File: src/rtl/ldpc_codeword_packer.sv
// Captures one LDPC codeword burst and repacks its valid bits LSB-first onto a valid/ready word stream.
// Optional LDPC_PACKER_STATS_EN adds frame_cnt/drop_cnt outputs.
module ldpc_codeword_packer #(
  parameter int MAX_BLOCK_SIZE = 64,
  parameter int MAX_COLS       = 32,
  parameter int OUT_WIDTH      = 32
) (
  input  logic                                clk,
  input  logic                                rst,
  input  logic                                enc_done,
  input  logic [MAX_BLOCK_SIZE-1:0]           enc_data,
  input  logic [$clog2(MAX_COLS+1)-1:0]       cols_cfg,
  input  logic [$clog2(MAX_BLOCK_SIZE)-1:0]   block_size_cfg,
  output logic                                out_valid,
  input  logic                                out_ready,
  output logic [OUT_WIDTH-1:0]                out_data,
  output logic                                out_last,
  output logic                                busy,
  output logic                                frame_err
`ifdef LDPC_PACKER_STATS_EN
  ,
  output logic [15:0]                         frame_cnt,
  output logic [15:0]                         drop_cnt
`endif
);

  localparam int CW    = $clog2(MAX_COLS + 1);
  localparam int BSW   = $clog2(MAX_BLOCK_SIZE);
  localparam int BV    = BSW + 1;
  localparam int IW    = (MAX_COLS > 1) ? $clog2(MAX_COLS) : 1;
  localparam int ACC_W = OUT_WIDTH + MAX_BLOCK_SIZE;
  localparam int FW    = $clog2(ACC_W + 1);

  typedef enum logic [1:0] {S_IDLE, S_CAPTURE, S_DRAIN} state_t;

  // Stream handshake: a word moves when out_valid & out_ready; while stalled the
  // word and its last flag hold, and out_valid only falls after a transfer.
  state_t                     state_q;
  logic [IW-1:0]              beat_q;
  logic [CW-1:0]              blk_q;
  logic [CW-1:0]              cols_q;
  logic [BV-1:0]              bs_q;
  logic [ACC_W-1:0]           acc_q;
  logic [FW-1:0]              fill_q;
  logic                       skip_q;
  logic                       out_valid_q;
  logic                       out_last_q;
  logic [OUT_WIDTH-1:0]       out_data_q;
  logic                       busy_q;
  logic                       frame_err_q;
  logic [MAX_BLOCK_SIZE-1:0]  buf_q [MAX_COLS];
`ifdef LDPC_PACKER_STATS_EN
  logic [15:0]                frame_cnt_q;
  logic [15:0]                drop_cnt_q;
`endif

  logic [CW-1:0]              cfg_cols, eff_cols, blk_v, blk_n;
  logic [BV-1:0]              cfg_bs, eff_bs;
  logic                       start, cap_beat, append, drop_start;
  logic                       slot_free, all_app, load, load_last;
  logic [IW-1:0]              wr_idx;
  logic [MAX_BLOCK_SIZE-1:0]  blk_src, masked;
  logic [ACC_W-1:0]           acc_v, acc_n;
  logic [FW-1:0]              fill_v, fill_n;

  always_comb begin
    cfg_cols   = (cols_cfg == '0) ? CW'(MAX_COLS) : cols_cfg;
    cfg_bs     = (block_size_cfg == '0) ? BV'(MAX_BLOCK_SIZE) : {1'b0, block_size_cfg};
    eff_cols   = (state_q == S_IDLE) ? cfg_cols : cols_q;
    eff_bs     = (state_q == S_IDLE) ? cfg_bs : bs_q;
    start      = (state_q == S_IDLE) && enc_done && !skip_q;
    cap_beat   = start || ((state_q == S_CAPTURE) && enc_done);
    drop_start = (state_q == S_DRAIN) && enc_done && !skip_q;
    wr_idx     = start ? '0 : beat_q;

    // Blocks are appended straight from enc_data during capture so the first
    // word is ready as soon as the burst ends; the rest come from the buffer.
    blk_src = (state_q == S_DRAIN) ? buf_q[IW'(blk_q)] : enc_data;
    masked  = blk_src & ~({MAX_BLOCK_SIZE{1'b1}} << eff_bs);
    append  = ((state_q == S_DRAIN) || cap_beat) && (blk_q < eff_cols) &&
              (fill_q < FW'(OUT_WIDTH));

    acc_v  = acc_q;
    fill_v = fill_q;
    blk_v  = blk_q + CW'(1);
    blk_n  = blk_q;
    if (append) begin
      acc_v  = acc_q | (ACC_W'(masked) << fill_q);
      fill_v = fill_q + FW'(eff_bs);
      blk_n  = blk_v;
    end
    all_app   = (blk_n == eff_cols);
    slot_free = !out_valid_q || out_ready;
    load      = (state_q == S_DRAIN) && slot_free && !(out_valid_q && out_last_q) &&
                ((fill_v >= FW'(OUT_WIDTH)) || (all_app && (fill_v != '0)));
    load_last = all_app && (fill_v <= FW'(OUT_WIDTH));
    acc_n     = load ? (acc_v >> OUT_WIDTH) : acc_v;
    fill_n    = fill_v;
    if (load) fill_n = (fill_v > FW'(OUT_WIDTH)) ? (fill_v - FW'(OUT_WIDTH)) : '0;
  end

  always_ff @(posedge clk) begin
    if (cap_beat) buf_q[wr_idx] <= enc_data;
  end

  always_ff @(posedge clk or posedge rst) begin
    if (rst) begin
      state_q     <= S_IDLE;
      beat_q      <= '0;
      blk_q       <= '0;
      cols_q      <= '0;
      bs_q        <= '0;
      acc_q       <= '0;
      fill_q      <= '0;
      skip_q      <= 1'b0;
      out_valid_q <= 1'b0;
      out_last_q  <= 1'b0;
      out_data_q  <= '0;
      busy_q      <= 1'b0;
      frame_err_q <= 1'b0;
`ifdef LDPC_PACKER_STATS_EN
      frame_cnt_q <= '0;
      drop_cnt_q  <= '0;
`endif
    end else begin
      // A burst that starts while draining is ignored until enc_done falls.
      if (!enc_done)       skip_q <= 1'b0;
      else if (drop_start) skip_q <= 1'b1;

      case (state_q)
        S_IDLE: begin
          if (start) begin
            cols_q      <= cfg_cols;
            bs_q        <= cfg_bs;
            frame_err_q <= 1'b0;
            busy_q      <= 1'b1;
            acc_q       <= acc_n;
            fill_q      <= fill_n;
            blk_q       <= blk_n;
            beat_q      <= IW'(1);
            state_q     <= (MAX_COLS == 1) ? S_DRAIN : S_CAPTURE;
          end
        end
        S_CAPTURE: begin
          if (enc_done) begin
            acc_q  <= acc_n;
            fill_q <= fill_n;
            blk_q  <= blk_n;
            if (beat_q == IW'(MAX_COLS - 1)) begin
              beat_q  <= '0;
              state_q <= S_DRAIN;
            end else begin
              beat_q <= beat_q + IW'(1);
            end
          end else begin
            frame_err_q <= 1'b1;
            busy_q      <= 1'b0;
            acc_q       <= '0;
            fill_q      <= '0;
            blk_q       <= '0;
            beat_q      <= '0;
            state_q     <= S_IDLE;
`ifdef LDPC_PACKER_STATS_EN
            drop_cnt_q  <= drop_cnt_q + 16'd1;
`endif
          end
        end
        S_DRAIN: begin
          acc_q  <= acc_n;
          fill_q <= fill_n;
          blk_q  <= blk_n;
          if (load) begin
            out_valid_q <= 1'b1;
            out_data_q  <= acc_v[OUT_WIDTH-1:0];
            out_last_q  <= load_last;
          end else if (out_valid_q && out_ready) begin
            out_valid_q <= 1'b0;
            if (out_last_q) begin
              out_last_q <= 1'b0;
              busy_q     <= 1'b0;
              acc_q      <= '0;
              fill_q     <= '0;
              blk_q      <= '0;
              state_q    <= S_IDLE;
`ifdef LDPC_PACKER_STATS_EN
              frame_cnt_q <= frame_cnt_q + 16'd1;
`endif
            end
          end
          if (drop_start) begin
            frame_err_q <= 1'b1;
`ifdef LDPC_PACKER_STATS_EN
            drop_cnt_q  <= drop_cnt_q + 16'd1;
`endif
          end
        end
        default: state_q <= S_IDLE;
      endcase
    end
  end

  assign out_valid = out_valid_q;
  assign out_data  = out_data_q;
  assign out_last  = out_last_q;
  assign busy      = busy_q;
  assign frame_err = frame_err_q;
`ifdef LDPC_PACKER_STATS_EN
  assign frame_cnt = frame_cnt_q;
  assign drop_cnt  = drop_cnt_q;
`endif

endmodule

File: config.mk
export PLATFORM = asap7
export DESIGN_NAME = ldpc_codeword_packer
export DESIGN_NICKNAME = d
export VERILOG_FILES = /design/src/rtl/ldpc_codeword_packer.sv
export SDC_FILE = /design/constraint.sdc
export NUM_CORES = 2
export LEC_CHECK = 0
export BUFFER_PORTS_ARGS = -buffer_cell BUFx2_ASAP7_75t_R
export CAP_MARGIN = 20
export CORE_ASPECT_RATIO = 1.75
export CORE_MARGIN = 1
export CORE_UTILIZATION = 45
export CORNER = BC
export CTS_CLUSTER_DIAMETER = 20
export DETAILED_ROUTE_END_ITERATION = 12
export PLACE_DENSITY_LB_ADDON = 0.12
export SLEW_MARGIN = 10
export SYNTH_ARGS = -nofsm -noshare
export SYNTH_HDL_FRONTEND = slang
export SYNTH_SLANG_ARGS = --single-unit
File: constraint.sdc
# times in ps, capacitances in fF
create_clock -name clk -period 690 [get_ports clk]
set_input_delay 69 -clock clk [delete_from_list [all_inputs] [get_ports clk]]
set_output_delay 69 -clock clk [all_outputs]
set_load 1 [all_outputs]
* Word-level counts from Yosys, hierarchy flattened
Memories as Yosys holds them, arrays and structs flattened.
Cells that the tools add are included.
** Storage, ports and cells
- Flip-flop bits (word level) :: 166
- Output and inout bits :: 36
- Input bits :: 80
- Logic and storage cells :: 133
- Bits in writable memories :: 2048
- Memories :: 1
** Memory list
- buf_q :: depth 32, bits a word 64, read ports 1, clocked after Yosys merged registers in 0, write ports 1, line 51 : logic [MAX_BLOCK_SIZE-1:0] buf_q [MAX_COLS];
** Operators by class
- Equality and inequality tests :: 12
- Multiplexer cells :: 57
- Bitwise gates (word level) :: 3
- Magnitude comparators :: 5
- Shift operators :: 2
- Reduce and logical (&&, ||, !) cells :: 36
- Add/subtract/negate cells :: 4
** Operators by type and width (count)
- 2-to-1 mux 96 bit :: 7
- one-hot mux 96 bit (3 select lines) :: 1
- bitwise OR 96 bit :: 1
- left shift 64 x 7 -> 96 bit :: 1
- 2-to-1 mux 7 bit :: 10
- AND 64 bit :: 1
- 2-to-1 mux 64 bit :: 1
- inverter 64 bit :: 1
- left shift 64 x 7 -> 64 bit, first input constant :: 1
- 2-to-1 mux 6 bit :: 8
- one-hot mux 7 bit (3 select lines) :: 1
- 2-to-1 mux 5 bit :: 4
- one-hot mux 6 bit (3 select lines) :: 1
- logical AND 1 bit :: 14
- 2-to-1 mux 1 bit :: 14
- logical NOT 6 bit :: 2
- 2-to-1 mux 2 bit :: 6
- inequality test 2 bit, second input constant :: 5
- one-hot mux 5 bit (2 select lines) :: 1
- AND reduction 2 bit :: 5
- adder 7 bit :: 1
- >= comparator 7 x 6 -> 1 bit, second input constant :: 1
- greater-than comparator 7 x 6 -> 1 bit, second input constant :: 1
- less-or-equal comparator 7 x 6 -> 1 bit, second input constant :: 1
- other kinds (22) :: 30

* Depth between registers and ports, before layout
- Word-level depth :: 17
- Mapped depth :: 20
- Gate-level depth less buffers :: 17

* Worst setup path after synthesis
No wires, ideal clock.
- Kind :: register to register
- From :: reg state_q[1]
- To :: reg out_data_q[13] (netlist: out_data[13])
- Buffers on the path :: 4
- Required time :: 675.3 ps
- Slack :: 186.0 ps
- Data arrival time :: 489.3 ps
- Cell stages (with the launch flop) :: 21
- Setup time :: 14.7 ps
- Clock period less this slack :: 504.0 ps
- Path through :: DFFASRHQNx1 -> NAND2x1 -> BUFx3 -> BUFx3 -> NAND2x1 -> AND2x2 -> NAND2x1 -> FAx1 -> FAx1 -> INVx1 -> FAx1 -> FAx1 -> FAx1 -> XOR2x2 -> AO21x1 -> OR2x2 -> AO31x2 -> AND2x2 -> BUFx3 -> BUFx2 -> OA21x2
** On the way
- Cells in the longest elaborated chain, start to end :: 13
- Elaborated cells between the ends (all ways) :: 32
- Those cells by class :: 1 x add/sub; 2 x order compare; 3 x eq/ne; 2 x shift; 6 x mux; 3 x bitwise; 15 x reduce/logical
** RTL lines
- from (decl) :: line 38 : state_t state_q;
- from (signal assigned) :: line 141 : state_q <= (MAX_COLS == 1) ? S_DRAIN : S_CAPTURE;
- branches (longest 13 deep; another with left shift 64 x 7 -> 96 bit)
- to (signal assigned) :: line 174 : out_data_q <= acc_v[OUT_WIDTH-1:0];
- to (decl) :: line 48 : logic [OUT_WIDTH-1:0] out_data_q;
Several ways; the timed one is not identified.
A chain may end at the register's enable or synchronous reset.

* Final worst setup path
- From :: reg blk_q[1]
- To :: reg acc_q[36]
** On the way
- Cells in the longest elaborated chain, start to end :: 13
- Elaborated cells between the ends (all ways) :: 25
- Those cells by class :: 1 x add/sub; 2 x order compare; 1 x eq/ne; 1 x shift; 11 x mux; 2 x bitwise; 6 x reduce/logical; 1 x memory
** RTL lines
- from (decl) :: line 40 : logic [CW-1:0] blk_q;
- from (signal assigned) :: line 139 : blk_q <= blk_n;
- from (signal assigned) :: line 148 : blk_q <= blk_n;
- from (signal assigned) :: line 171 : blk_q <= blk_n;
- branches (longest 12 deep; another with memory read (32 x 64 bit))
- one-hot mux 96 bit (3 select lines) (*) :: line 130 : case (state_q)
- to (signal assigned) :: line 137 : acc_q <= acc_n;
- to (signal assigned) :: line 146 : acc_q <= acc_n;
- to (signal assigned) :: line 169 : acc_q <= acc_n;
- to (decl) :: line 43 : logic [ACC_W-1:0] acc_q;
Every way passes the cells marked *. The select of a mux whose other input is x is not followed.

==> flow_summary.yaml <==
route:
  drc_errors: 0
  wl_m4_um: 5050
  wire_per_inst_um: 3.93
  drt-m2-wl_um: 17200
  vias: 116785
  route.m3.wl_um: 26300
  dr.max_layer_used: "M7"
  viasPerCell: 9.07
  drtIter0Drc: 2750
  drt-pass1-iter-count: 5
  routed_wl_um: 50500
  ant_nets: 0
cts:
  clk_path_buf_depth: 3
  clk_latency_ps: 105
  cts_inserted_buffers: 103
  postCtsSetupRepairBufs: 0
  cts_htree_levels: 3
  cts_resized: 0
  clock-sinks: 2214
  hold_buffers: 83
  cts_tree: "built"
  cts.clk_slew.worst_paths_ps: 21
  cts_root_buf: "BUFx16f"
sta:
  finalSetupViolCount: 0
  maxSlewHeadroom: 0.0101
  finalCritPeriodShare: 0.930
  hold_ws_ps: 25.9
  finalWorstSetupSlack_ps: 48.1
  rsz0062_at_grt: "false"
  final_max_slew_viol_count: 0
  final.min_clock_period_ps: 642
  final-hold-violation-count: 0
  max_freq_mhz: 1560
  worst_slew_pin_slew_ps: 317
  clock-skew-final_ps: 18.1
  setup_tns_ps: 0
global_routing:
  grt.total_usage: 0.153
  grt_pass1_wl_um: 69100
  grt_pass1_vias: 99552
  overflow: 0
  grt_max_degree: 121
yosys:
  syn_inst: 12491
  async_flop_share: 0.0750
  synth.most_common_cell: "AO21x1"
  synth_warnings: 1
  avgSynthCellArea_um2: 0.128
  synth_top_area_frac: 0.373
  synthesis.area_mm2: 0.00160
  synth_top_area_cell: "DFFHQNx1"
  synthTopCellsByCount: "AO21x1 (2,421), DFFHQNx1 (2,048), NOR2x1 (1,972)"
  synth.distinct_cells: 48
  synth-main-ff-cell: "DFFHQNx1"
  ys_ff_latch: 2214
  seq_area_frac_synth: 0.413
  synth_area_leaders: "DFFHQNx1 (37%), AO21x1 (13%), NOR2x1 (11%)"
hold_path:
  hp-class: "in -> reg"
  min-delay-start: "enc_data[19]"
placement:
  place_inst: 12594
  post-place-ws_ps: 106
  portBuffers: 115
  gp_congestion: 0.671
  hpwlAfterDp_um: 32500
critical_path:
  crit_path_max_fanout: 41
  worstPathArrival_ps: 727
  critical_path_required_ps: 775
  crit_top_cell: "AO221x1"
  path_buf_inv: 2
  endpoint_kind: "register"
  critPathLaunch: "blk_q[1]"
  crit_chain: "BUFx6f -> AND2x4 -> BUFx6f -> OA211x2 -> OR5x1 -> AO32x1 -> AO22x2 -> OAI22x1 -> AO221x1 -> OAI22x1 -> AO221x1 -> OA211x2 -> AO221x1"
  rr_startpoint: "blk_q[1]"
  cpMaxStageDelayCell: "DFFASRHQNx1"
  cpLargestDelayFamily: "compound AO/OA/AOI/OAI gates"
  critPathKind: "reg -> reg"
  max_stage_delay_ps: 73
  start_kind: "register"
outcome:
  status: "completed"
pwr:
  p_per_area_mw_per_mm2: 11000
  p_comb_frac: 0.405
  internal_power_mw: 11.7
  leakage_nw: 1070
  switching_share: 0.352
  p_clk_frac: 0.236
  p_sw_mw: 6.38
  seqPwrFrac: 0.358
  vdd_ir_drop_max_mv: 4.49
final_layout:
  multi_input_area_um2: 819
  n_antenna_cell: 0
  drive_above_1_share: 0.207
  nFillCells: 17533
  num-nets-final: 12142
  final_core_util: 0.466
  fin_cells: 12870
  syn2layout_area_growth_pct: 3.04
  seqCellArea_um2: 660
floorplanning:
  die_w_um: 47.1
  coreArea_mm2: 0.00354
  die_area_mm2: 0.00381
  rows: 291
  boundaryPins: 116
  start_util: 0.452
  die_h_um: 80.9
run:
  cap_viol_max_count: 0
[registers in the layout (all words and copies together), names as in the netlist]
signal     cells
cols_q         6
busy           1
skip_q         1
state_q        2
frame_err      1
beat_q         5
out_last       1
out_valid      1
out_data      32
bs_q           7
fill_q         7
acc_q         96
buf_q       2048
blk_q          6
[kinds of logic (layout without fill, tap and decap cells)]
family | count (synthesis) | after routing | share of synthesized area
XOR/XNOR | 6 | 6 | 0.000602
AND/OR/NAND/NOR | 3898 | 3898 | 0.216
AO/OA/AOI/OAI | 4431 | 4431 | 0.294
flip-flops | 2214 | 2214 | 0.413
buffers and inverters | 1936 | 1422 | 0.0762
other | 1 | 166 | 0.0000274
adder cells (fa/ha/maj) | 5 | 5 | 0.000638
[cell type report]
class                      count  share of cell area
multi-input combinational   8340               0.497
sequential                  2214               0.401
clock buffer                 158              0.0342
timing repair buffer         509              0.0288
inverter                     723              0.0194
tap                          728              0.0129
tie                          166             0.00441
clock inverter                32             0.00260
[path summary, 6_finish.rpt]
| path | endpoint | cells past startpoint | slack [ps] |
|---|---|---|---|
| worst max-delay path | acc_q[36] | 13 | 48 |
| worst min-delay path | buf_q[29][19] | 3 | 26 |
| worst max register to register | acc_q[36] | 13 | 48 |
| worst min register to register | out_data[23] | 1 | 40 |
| max in group asynchronous | acc_q[50] | 8 | 519 |
| min in group asynchronous | cols_q[2] | 6 | 29 |
[through the flow]
step / instance area (um^2) / total power [mW]
6_report: 1650 / 18.1
3_3_place_gp: 1580 / 13.8
2_1_floorplan: 1610 / 12.3
4_1_cts: 1650 / 18.0
5_1_grt: 1650 / 18.5
3_5_place_dp: 1580 / 13.8
[placed cells by master, fill, tap and decap left out, drive strengths merged, types with 12 or more instances in the layout]
| cell type | instances |
|---|---|
| AO22 | 53 |
| AO32 | 71 |
| OR4 | 49 |
| TIEHI | 166 |
| DFFASRHQN | 166 |
| AO33 | 29 |
| AOI21 | 56 |
| OA211 | 652 |
| OA222 | 12 |
| NAND3 | 21 |
| OA22 | 42 |
| OAI22 | 56 |
| AND3 | 165 |
| INV | 750 |
| OR3 | 173 |
| OR5 | 12 |
| AOI22 | 69 |
| OAI21 | 258 |
| AOI221 | 67 |
| OA33 | 18 |
| AO21 | 2421 |
| AO222 | 23 |
| BUF | 667 |
| DFFHQN | 2048 |
| AOI211 | 81 |
| AO221 | 140 |
| AO31 | 16 |
| OA21 | 336 |
| AND2 | 365 |
| OR2 | 245 |
| OA31 | 15 |
| NOR2 | 1972 |
| AND4 | 30 |
| NAND2 | 852 |
[power groups by stage]
stage                     clock, mW  combinational (mW)  sequential [mW]
after floorplan                   0                5.74             6.59
after global placement            0                7.16             6.66
after detailed placement          0                7.18             6.67
after global routing           4.42                7.52             6.51
after CTS                      4.30                7.21             6.49
final                          4.28                7.33             6.49
[routing by layer]
metal,global-route usage,vias to the layer above
M7,0.000491,-
M6,0,4
M5,0.0381,16
M4,0.0321,733
M3,0.342,7713
M2,0.326,66926
M1,-,41393
[worst reg2reg max path, stage by stage, from the launching register on]
cell and delay [ps]:
DFFASRHQNx1 73, BUFx6f 30, AND2x4 61, BUFx6f 108, OA211x2 111, OR5x1 32
AO32x1 37, AO22x2 36, OAI22x1 12, AO221x1 29, OAI22x1 20, AO221x1 27
OA211x2 27, AO221x1 23
Note: power is estimated with default switching activity, not from simulation.
